File: config.mk
export PLATFORM = asap7
export DESIGN_NAME = boot_sequencer
export DESIGN_NICKNAME = d
export VERILOG_FILES = /design/src/rtl/boot_pkg.sv /design/src/rtl/button_debouncer.sv /design/src/rtl/boot_sequencer.sv
export SDC_FILE = /design/constraint.sdc
export NUM_CORES = 1
export LEC_CHECK = 0
export BUFFER_PORTS_ARGS = -buffer_cell BUFx2_ASAP7_75t_R
export CORE_ASPECT_RATIO = 0.7
export CORE_MARGIN = 0.5
export CORE_UTILIZATION = 45
export CORNER = TC
export DETAILED_ROUTE_END_ITERATION = 10
export GPL_ROUTABILITY_DRIVEN = 0
export GPL_TIMING_DRIVEN = 0
export PLACE_DENSITY = 0.67
export SETUP_SLACK_MARGIN = 15.0
export SLEW_MARGIN = 20
export SYNTH_ARGS = -nofsm -noshare
export SYNTH_HDL_FRONTEND = slang
export SYNTH_SLANG_ARGS = --single-unit
File: constraint.sdc
# times in ps, capacitances in fF
create_clock -name clk -period 570 [get_ports clk]
set_clock_uncertainty 20 [all_clocks]
set_input_delay 142.5 -clock clk [delete_from_list [all_inputs] [get_ports clk]]
set_output_delay 142.5 -clock clk [all_outputs]
set_load 2 [all_outputs]
File: src/rtl/boot_pkg.sv
// ============================================================================
// Module : boot_pkg
// Brief  : Shared types and constants for the boot sequencer.
// Rev    : 1.0 - initial release
// ============================================================================
`default_nettype none

package boot_pkg;

    localparam int c_ADDR_W         = 16;
    localparam int c_DATA_W_DEFAULT = 8;

    typedef enum logic [1:0] {
        HELD  = 2'd0,
        COPY  = 2'd1,
        DRAIN = 2'd2,
        RUN   = 2'd3
    } boot_state_e;

endpackage

`default_nettype wire

File: src/rtl/button_debouncer.sv
// ============================================================================
// Module : button_debouncer
// Brief  : 2-flop synchronizer and saturating counter; one-cycle press pulse.
// Rev    : 1.0 - initial release
// ============================================================================
`default_nettype none

module button_debouncer #(
    parameter int DEBOUNCE_CYCLES = 4
) (
    input  logic clk,
    input  logic reset,
    input  logic button_i,
    output logic press_o,
    output logic held_o
);

    localparam int                 c_CNT_W   = $clog2(DEBOUNCE_CYCLES + 1);
    localparam logic [c_CNT_W-1:0] c_CNT_MAX = c_CNT_W'(DEBOUNCE_CYCLES);

    logic               sync1_q;
    logic               sync2_q;
    logic [c_CNT_W-1:0] cnt_q;
    logic [c_CNT_W-1:0] cnt_d;
    logic               press_q;
    logic               press_d;

    always_comb begin
        cnt_d = cnt_q;
        if (!sync2_q) begin
            cnt_d = '0;
        end else if (cnt_q != c_CNT_MAX) begin
            cnt_d = cnt_q + 1'b1;
        end
        // Fires only on the cycle the counter first reaches the threshold.
        press_d = (cnt_d == c_CNT_MAX) && (cnt_q != c_CNT_MAX);
    end

    always_ff @(posedge clk) begin
        if (reset) begin
            sync1_q <= 1'b0;
            sync2_q <= 1'b0;
            cnt_q   <= '0;
            press_q <= 1'b0;
        end else begin
            sync1_q <= button_i;
            sync2_q <= sync1_q;
            cnt_q   <= cnt_d;
            press_q <= press_d;
        end
    end

    assign press_o = press_q;
    assign held_o  = sync2_q;

endmodule

`default_nettype wire

File: src/rtl/boot_sequencer.sv
// ============================================================================
// Module : boot_sequencer
// Brief  : Debounces the reset button, copies ROM to RAM, then releases CPU.
// Rev    : 1.0 - initial release
// ============================================================================
`default_nettype none

module boot_sequencer
    import boot_pkg::*;
#(
    parameter int ROM_WORDS       = 256,
    parameter int DEBOUNCE_CYCLES = 4,
    parameter int DATA_W          = c_DATA_W_DEFAULT
) (
    input  logic                clk,
    input  logic                reset,
    input  logic                reset_button,
    output logic [c_ADDR_W-1:0] rom_address,
    input  logic [DATA_W-1:0]   rom_value,
    output logic [c_ADDR_W-1:0] ram_address,
    output logic [DATA_W-1:0]   ram_value,
    output logic                ram_we,
    output logic                cpu_reset,
    output logic                is_powered_on,
    output logic                flag_execute_from_ram
);

    localparam logic [c_ADDR_W-1:0] c_LAST_ADDR = c_ADDR_W'(ROM_WORDS - 1);

    boot_state_e         state_q;
    boot_state_e         state_d;
    logic [c_ADDR_W-1:0] rd_ptr_q;
    logic [c_ADDR_W-1:0] rd_ptr_d;
    logic [c_ADDR_W-1:0] wr_addr_q;
    logic [c_ADDR_W-1:0] wr_addr_d;
    logic                we_q;
    logic                we_d;
    logic                press;
    logic                held;

    button_debouncer #(
        .DEBOUNCE_CYCLES (DEBOUNCE_CYCLES)
    ) u_debouncer (
        .clk      (clk),
        .reset    (reset),
        .button_i (reset_button),
        .press_o  (press),
        .held_o   (held)
    );

    always_comb begin
        state_d   = state_q;
        rd_ptr_d  = rd_ptr_q;
        wr_addr_d = wr_addr_q;
        we_d      = 1'b0;
        if (press) begin
            state_d   = HELD;
            rd_ptr_d  = '0;
            wr_addr_d = '0;
        end else begin
            case (state_q)
                HELD: begin
                    rd_ptr_d  = '0;
                    wr_addr_d = '0;
                    if (!held) begin
                        state_d = COPY;
                    end
                end
                COPY: begin
                    // The word read this cycle lands on the ROM output next cycle.
                    we_d      = 1'b1;
                    wr_addr_d = rd_ptr_q;
                    if (rd_ptr_q == c_LAST_ADDR) begin
                        state_d = DRAIN;
                    end else begin
                        rd_ptr_d = rd_ptr_q + 1'b1;
                    end
                end
                DRAIN:   state_d = RUN;
                RUN:     state_d = RUN;
                default: state_d = HELD;
            endcase
        end
    end

    always_ff @(posedge clk) begin
        if (reset) begin
            state_q   <= HELD;
            rd_ptr_q  <= '0;
            wr_addr_q <= '0;
            we_q      <= 1'b0;
        end else begin
            state_q   <= state_d;
            rd_ptr_q  <= rd_ptr_d;
            wr_addr_q <= wr_addr_d;
            we_q      <= we_d;
        end
    end

    // ROM data already arrives registered, so it is forwarded straight to RAM.
    assign rom_address           = rd_ptr_q;
    assign ram_address           = wr_addr_q;
    assign ram_we                = we_q;
    assign ram_value             = we_q ? rom_value : '0;
    assign cpu_reset             = (state_q != RUN);
    assign is_powered_on         = (state_q == RUN);
    assign flag_execute_from_ram = (state_q == RUN);

endmodule

`default_nettype wire

==> flow_summary.yaml, run 1 <==
status:
  status: "finished clean"
power_and_ir_drop:
  pwr-share-clk_pct: 35.5
  p_int_uw: 115
  comb_power_share_pct: 6.3
  p_leak_uw: 0.0320
  power_density_nw_per_um2: 4530
  netSwitchingFraction_pct: 21.9
  switchingPower_uw: 32.2
  peakVddDrop_mv: 1.72
  seqPwrFrac_pct: 58.2
cts:
  cts_root_buf: "BUFx2"
  clk_latency_ps: 53
  numCtsBuffers: 5
  post-cts-setup-buffers: 0
  clock_path_buffers: 2
  cts.sinks: 41
  cts_htree_levels: 2
  clk_pin_slew_ps: 36
  cts_tree: "built"
  holdBufCountCts: 0
  cts_resized: 0
detailed_routing:
  wl_m3_microns: 194
  routedWlPerCell_microns: 1.50
  m4_length_microns: 54
  vias_per_cell: 6.33
  ant_nets: 0
  detail_route.iter0.violations: 60
  first_pass_iters: 4
  vias: 1974
  routed_wl_microns: 468
  m2_length_microns: 203
  drc: 0
synth:
  ys_top_cells_by_count: "DFFHQNx1 (41), INVx1 (41), AO32x1 (16)"
  netlist_instances: 204
  yosys.area_share.adder_pct: 0
  syn_area_sq_um: 26.3
  synth_top_area_share_pct: 45.5
  synthSimpleGateAreaFrac_pct: 19.7
  synth_comb_area_leader: "compound AO/OA/AOI/OAI gates"
  synthXorXnorAreaFrac_pct: 1.22
  synth.ff_latch_count: 41
  ys.flop_type: "DFFHQNx1"
  avgSynthCellArea_sq_um: 0.129
  yosysTopAreaCell: "DFFHQNx1"
  seq_area_frac_synth_pct: 45.5
  synth_compound_area_share_pct: 22.9
  synth.area.top_cells: "DFFHQNx1 (45%), AO32x1 (7.1%), INVx1 (6.8%)"
  yosys_warnings: 1
  async_reset_ff_share_pct: 0
  syn_nets: 215
  netlist-cell-type-count: 31
place:
  place_area_sq_um: 31.6
  preCtsSetupSlack_ps: 172
  port_buffers: 54
  place.detailed.hpwl_microns: 349
sta:
  fmax_mhz: 2630
  rsz0062_at_grt: "no"
  worst_pin_slew_ps: 66.5
  relSlewSlack_pct: 79.2
  slew_violations: 0
  final.min_clock_period_ps: 381
  fin_setup_tns_ps: 0
  finalSetupViolations: 0
  setup_ws_ps: 189
  finalCritPeriodShare_pct: 66.8
  finalHoldViolCount: 0
die:
  die_y_microns: 7.40
  die_w_microns: 10.1
  start_util_pct: 46.7
  ios: 55
  row_count: 23
  dieArea_sq_um: 75.0
  core_area_sq_um: 56.3
cells_and_area:
  final-seq-area_sq_um: 12.0
  antenna_cells: 0
  drive_above_1_share_pct: 39.5
  area_growth_pct: 23.3
  fillCellCount: 313
  nets: 276
  finalInstanceArea_sq_um: 32.4
  multi_input_area_sq_um: 11.5
setup_path:
  required_ps: 408
  path_class: "reg2out"
  endpoint_kind: "primary output"
  critPathLaunchType: "flip-flop"
  reg2regPathDepth: 6
  r2r-start: "rom_address[2]"
  r2r-end: "rom_address[13]"
  cp.arrival_ps: 218
  cp-startpoint: "state_q[1]"
  r2r_slack_ps: 240
  worstPathMaxFanout: 10
hold_path:
  hold-path-cell-count: 1
  min_to: "u_debouncer.held_o"
  worstHoldStart: "u_debouncer.sync1_q"
  hold_path_class: "reg2reg"
grt:
  grt_max_degree: 13
  grt-ovfl-total: 0
  grt_pass1_wl_microns: 751
  track_usage_pct: 8.17
  first_global_vias: 1722
run:
  cap_viol_max_count: 0
[placed cells by master (no fill, tap or decap), types with 2 or more instances in the layout]
master    synthesis  routed
OA21x2            6       6
DFFHQNx1         41      41
INVx1            41      41
OAI21x1           2       2
AO21x1           15      15
OR3x1             5       5
AO31x2            2       2
OR4x1             6       6
BUFx2             6      66
NOR2x1           10      10
AOI21x1           6       6
AND2x2           13      13
OA211x2           3       3
AO32x1           16      16
AND3x1           10      10
OR2x2             5       5
BUFx10            0       2
AND5x1            3       3
[cell type report]
cell class | count | share of cell area [%]
Tap cell | 46 | 4.14
Clock buffer | 8 | 2.61
Buffer | 10 | 2.97
Timing Repair Buffer | 54 | 12.1
Sequential cell | 41 | 36.9
Multi-Input combinational cell | 111 | 35.6
Inverter | 42 | 5.71
[how the worst max path moves through the flow]
stage | endpoint | slack, ps
2_1_floorplan | rom_address[7] | 229
3_3_place_gp | rom_address[7] | 173
3_5_place_dp | rom_address[1] | 172
4_1_cts | is_powered_on | 188
5_1_grt | is_powered_on | 181
6_report | is_powered_on | 189
[power groups by stage]
stage,Combinational (uW),Sequential (uW),Clock [uW]
final,9.22,85.6,52.2
after global routing,9.71,85.6,55.6
after CTS,9.31,85.6,52.8
after detailed placement,9.30,89.5,0
after global placement,9.21,89.5,0
after floorplan,6.21,89.4,0
[logic make-up after synthesis]
| group | count (synthesis) |
|---|---|
| XOR/XNOR | 2 |
| buffers and inverters | 52 |
| AND/OR/NAND/NOR | 56 |
| AO/OA/AOI/OAI | 53 |
| flip-flops | 41 |
[sequential cells by signal (all words and copies together), names as in the netlist]
signal / cells
ram_we: 1
u_debouncer.press_o: 1
state_q: 2
ram_address: 16
u_debouncer.cnt_q: 3
rom_address: 16
u_debouncer.held_o: 1
u_debouncer.sync1_q: 1
[worst max-delay path, cell delays in order (launching register included)]
cell      delay [ps]
DFFHQNx1          55
BUFx2             33
OR2x2             28
INVx1              9
BUFx2             19
BUFx2             20
[per-layer routing]
layer | share of wire [%] | global-route usage, % | up-vias
M1 | - | - | 817
M5 | 3.2 | 2.64 | 0
M2 | 43 | 20.2 | 1022
M4 | 12 | 3.27 | 24
M6 | 0 | 0 | 0
M3 | 41 | 13.9 | 111
M7 | 0 | 0 | -
[metrics by stage]
step / power (uW) / hold WS [ps] / cells / utilization, %
floorplan: 95.6 / 27.7 / 204 / -
global placement: 98.7 / 28.7 / 304 / 56.1
detailed placement: 98.8 / 29.4 / 304 / 56.1
CTS: 148 / 28.4 / 312 / 57.6
global route: 151 / 30.5 / 312 / 57.6
finish: 147 / 28.1 / 312 / 57.6
Note: power is estimated with default switching activity, not from simulation.
==> inputs of run 2 (changes only) <==
--- a/config.mk
+++ b/config.mk
@@ -13,7 +13,7 @@
 export DETAILED_ROUTE_END_ITERATION = 10
 export GPL_ROUTABILITY_DRIVEN = 0
 export GPL_TIMING_DRIVEN = 0
-export PLACE_DENSITY = 0.67
+export PLACE_DENSITY = 0.69
 export SETUP_SLACK_MARGIN = 15.0
 export SLEW_MARGIN = 20
 export SYNTH_ARGS = -nofsm -noshare
==> constraint.sdc (replaced) <==
# times in ps, capacitances in fF
create_clock -name clk -period 332 [get_ports clk]
set_clock_uncertainty 20 [all_clocks]
set_input_delay 83 -clock clk [delete_from_list [all_inputs] [get_ports clk]]
set_output_delay 83 -clock clk [all_outputs]
set_load 2 [all_outputs]
==> run 2 against run 1 <==
  * Critical path depth rose by 1
  * Final area rose by 1.7%
  * First-iteration DRC count down 23%
  * Via count grew 3.9%
  * Global-route usage hardly changed
  * Combinational power increased by 76%
  * Die area unchanged
  * Clock power is 71% higher
  * Critical path type is now reg2reg
==> flow_summary.yaml, run 2 (synthesis gave the netlist of run 1 again) <==
setup_path:
  slowest_delay_ps: 68
  crit_chain: "OR5x1 -> BUFx6f -> OR4x2 -> INVx2 -> AND5x1 -> AO21x1"
  critPathLaunchType: "flip-flop"
  r2r_slack_ps: 25
  endpoint_kind: "flip-flop"
  reg2regPathDepth: 6
  cp.arrival_ps: 329
  r2r-start: "rom_address[0]"
  required_ps: 354
  r2r-end: "rom_address[13]"
  crit_path_top_delay_cell: "DFFHQNx1"
  path_class: "reg2reg"
  worstPathMaxFanout: 8
cts:
  cts_htree_levels: 2
  clock_path_buffers: 2
  numCtsBuffers: 5
  clk_latency_ps: 54
  cts_root_buf: "BUFx2"
  cts_tree: "built"
  clk_pin_slew_ps: 37
  cts.sinks: 41
cells_and_area:
  drive_above_1_share_pct: 41.7
  nets: 281
  layout.cells.most_common: "BUFx2"
  final_cell_mix: "BUFx2 (65), DFFHQNx1 (41), INVx1 (39)"
  fin_cells: 317
  final_util_pct: 58.5
  antenna_cells: 0
  area_growth_pct: 25.4
power_and_ir_drop:
  power_density_nw_per_um2: 7650
  seqPwrFrac_pct: 58.2
  switchingPower_uw: 54.9
  power_uw: 252
  comb_power_share_pct: 6.4
  netSwitchingFraction_pct: 21.7
  pwr-share-clk_pct: 35.3
  p_int_uw: 197
  p_leak_uw: 0.0334
  peakVddDrop_mv: 2.82
grt:
  track_usage_pct: 8.13
  grt_pass1_wl_microns: 753
  first_global_vias: 1766
  grt-ovfl-total: 0
  grt_max_degree: 13
status:
  status: "finished clean"
detailed_routing:
  vias_per_cell: 6.47
  ant_nets: 0
  drc: 0
  detail_route.iter0.violations: 46
  routed_wl_microns: 470
  vias: 2050
  first_pass_iters: 4
  routedWlPerCell_microns: 1.48
run:
  cap_viol_max_count: 0
die:
  core_area_sq_um: 56.3
  dieArea_sq_um: 75.0
  die_w_microns: 10.1
  die_y_microns: 7.40
  ios: 55
  row_count: 23
  start_util_pct: 46.7
hold_path:
  worstHoldStart: "reset"
  hold-path-cell-count: 2
  min_to: "u_debouncer.held_o"
  hold_path_class: "in2reg"
place:
  place.detailed.hpwl_microns: 339
  preCtsSetupSlack_ps: -5.26
  dp.cells: 304
  port_buffers: 54
sta:
  finalSetupViolations: 0
  rsz0062_at_grt: "no"
  holdWs_ps: 21.5
  relSlewSlack_pct: 78.4
  setup_ws_ps: 25.0
  slew_violations: 0
  worst_pin_slew_ps: 69.1
  fmax_mhz: 3260
  final.min_clock_period_ps: 307
  finalHoldViolCount: 0
  finalCritPeriodShare_pct: 92.5
==> run 2: cell types whose count changed in the layout (fill, tap and decap cells not counted), sizes merged <==
cell / previous run / this run
BUF: 72 / 77
==> run 2: worst max path at each step <==
stage                         from         endpoint  cells past startpoint
CTS                 rom_address[0]  rom_address[13]                      6
finish              rom_address[0]  rom_address[13]                      6
detailed placement           reset   rom_address[1]                      7
global route        rom_address[0]   rom_address[7]                      7
floorplan           rom_address[2]  rom_address[13]                      6
global placement             reset   rom_address[7]                      7
==> run 2: repair_timing <==
| action | in CTS | in global routing |
|---|---|---|
| gates resized for setup | 1 | 4 |
| pin swaps | 0 | 2 |
| hold buffers | 0 | 0 |
| setup endpoints to repair | 7 | 6 |
| setup buffers | 2 | 3 |
==> run 2: metrics by stage <==
stage / setup TNS (ps) / instance area [sq um]
after CTS: 0 / 32.6
after global routing: 0 / 33.0
after floorplan: 0 / 26.3
after global placement: -15.2 / 31.6
after detailed placement: -14.4 / 31.6
final: 0 / 33.0
==> run 2: final cells by class <==
class / count / area, sq um
clock buffer: 8 / 0.846
multi-input combinational: 111 / 11.5
timing repair buffer: 59 / 4.37
tap: 46 / 1.34
fill: 326 / 23.4
inverter: 42 / 1.88
buffer: 10 / 1.04
sequential: 41 / 12.0
==> run 2: metal layers <==
metal  vias to the layer above  share of wire [%]  routed length [microns]  track usage, %
M1                         827                  -                        -               -
M2                        1076                 44                      206            20.4
M3                         121                 41                      191            13.8
M4                          26                 11                       54            2.83
M5                           0                3.6                       17            2.82
M6                           0                  0                        0               0
M7                           -                  0                        0               0
==> run 2: power groups by stage <==
| stage | clock, uW | sequential [uW] | combinational, uW |
|---|---|---|---|
| finish | 89.2 | 147 | 16.2 |
| global route | 95.1 | 147 | 17.1 |
| CTS | 90.0 | 147 | 15.9 |
| detailed placement | 0 | 154 | 15.9 |
| global placement | 0 | 154 | 15.8 |
| floorplan | 0 | 153 | 10.7 |
==> run 2: critical path: cells and delay by family, from the launching register on <==
family / cells / cell delay (ps)
simple gates: 3 / 148
flops: 1 / 68
buf+inv: 2 / 39
compound gates: 1 / 17
==> inputs of run 3 (changes only) <==
==> constraint.sdc (replaced) <==
# times in ps, capacitances in fF
create_clock -name clk -period 332 [get_ports clk]
set_clock_uncertainty 20 [all_clocks]
set_input_delay 83 -clock clk [delete_from_list [all_inputs] [get_ports clk]]
set_output_delay 83 -clock clk [all_outputs]
set_load 10 [all_outputs]
==> run 3 against run 2 <==
  * Sequential share of layout area is 0.35 points lower
  * Global-route usage is 0.10 points higher
  * Routed wire length is 1.9% higher
  * Sequential power hardly changed
  * Non-clock buffer count is 3 higher
  * Largest cell class unchanged
==> flow_summary.yaml, run 3 (synthesis gave the netlist of run 1 again) <==
power_and_ir_drop:
  power_density_nw_per_um2: 7750
  peakVddDrop_mv: 3.05
  power_uw: 259
  p_leak_uw: 0.0344
cells_and_area:
  area_growth_pct: 26.8
  fin_cells: 320
  nets: 284
  fillCellCount: 334
  final_cell_mix: "BUFx2 (63), DFFHQNx1 (40), INVx1 (39)"
  final_util_pct: 59.2
  drive_above_1_share_pct: 42.7
  final-seq-area_sq_um: 12.0
  antenna_cells: 0
  multi_input_area_sq_um: 11.5
  layout.cells.most_common: "BUFx2"
die:
  row_count: 23
  core_area_sq_um: 56.3
  die_w_microns: 10.1
  dieArea_sq_um: 75.0
  ios: 55
  die_y_microns: 7.40
  start_util_pct: 46.7
sta:
  final.min_clock_period_ps: 310
  fin_setup_tns_ps: 0
  worst_pin_slew_ps: 67.0
  finalSetupViolations: 0
  relSlewSlack_pct: 79.1
  holdWs_ps: 21.7
  fmax_mhz: 3220
  slew_violations: 0
  finalHoldViolCount: 0
  rsz0062_at_grt: "yes"
  finalCritPeriodShare_pct: 93.4
setup_path:
  slowest_delay_ps: 65
  r2r_slack_ps: 22
  worstPathMaxFanout: 8
  cp.arrival_ps: 343
  critPathLaunchType: "flip-flop"
  endpoint_kind: "flip-flop"
  cp_num_buf_inv: 1
  required_ps: 365
  path_class: "reg2reg"
  crit_chain: "OR5x1 -> BUFx6f -> OR4x1 -> OR2x2 -> OA211x2 -> AO221x2"
  critPathTopFamily: "simple AND/OR/NAND/NOR gates"
  crit_path_top_delay_cell: "DFFHQNx1"
detailed_routing:
  vias: 2025
  drc: 0
  detail_route.iter0.violations: 13
  routed_wl_microns: 479
  routedWlPerCell_microns: 1.50
  first_pass_iters: 2
  ant_nets: 0
  vias_per_cell: 6.33
place:
  place.detailed.hpwl_microns: 346
  dp.cells: 304
  port_buffers: 54
hold_path:
  hold_path_class: "in2reg"
grt:
  track_usage_pct: 8.24
  grt_pass1_wl_microns: 755
  grt_max_degree: 13
  first_global_vias: 1750
  grt-ovfl-total: 0
cts:
  cts_root_buf: "BUFx2"
  clk_latency_ps: 55
  holdBufCountCts: 0
  clk_pin_slew_ps: 38
  numCtsBuffers: 5
  cts.sinks: 41
  clock_path_buffers: 2
  cts_htree_levels: 2
  cts_tree: "built"
run:
  cap_viol_max_count: 0
status:
  status: "finished clean"
[run 3: changes by cell type in the layout (fill, tap and decap cells not counted)]
cell      before  now
BUFx2         65   63
DFFHQNx1      41   40
BUFx6f         2    3
BUFx3          6   10
DFFHQNx2       0    1
[run 3: repair_timing]
action	CTS	global route
cloned	0	0
endpoints found under the hold margin	0	0
gates resized for setup	5	4
pin swaps	0	1
endpoints found under the setup margin	8	6
setup buffers	3	5
[run 3: layout make-up]
class | count | area share (%)
sequential | 41 | 35.9
multi-input combinational | 111 | 34.6
timing repair buffer | 62 | 14.1
inverter | 42 | 5.64
tap | 46 | 4.02
buffer | 10 | 3.15
clock buffer | 8 | 2.54
[run 3: per-layer routing]
layer	up-vias	wire (microns)	GRT usage (%)
M7	-	0	0
M6	0	0	0
M4	26	63	3.11
M5	0	16	3.43
M1	833	-	-
M3	121	189	13.5
M2	1045	209	20.6
[run 3: stage by stage]
step | instance area [sq um] | worst slack [ps]
detailed placement | 31.6 | -6.24
global route | 33.3 | 12.7
finish | 33.3 | 21.8
floorplan | 26.3 | 21.3
global placement | 31.6 | -4.88
CTS | 32.8 | 15.4
[run 3: report_power, final]
group	switching (uW)	internal, uW
clock network	46.1	43.4
logic	13.9	8.12
registers	0.885	146
total	61.0	198
[run 3: worst paths after layout]
path | startpoint | to | cells after the start
min | reset | u_debouncer.held_o | 2
min reg2reg | u_debouncer.sync1_q | u_debouncer.held_o | 1
max reg2reg | rom_address[1] | rom_address[10] | 6
max | rom_address[1] | rom_address[10] | 6
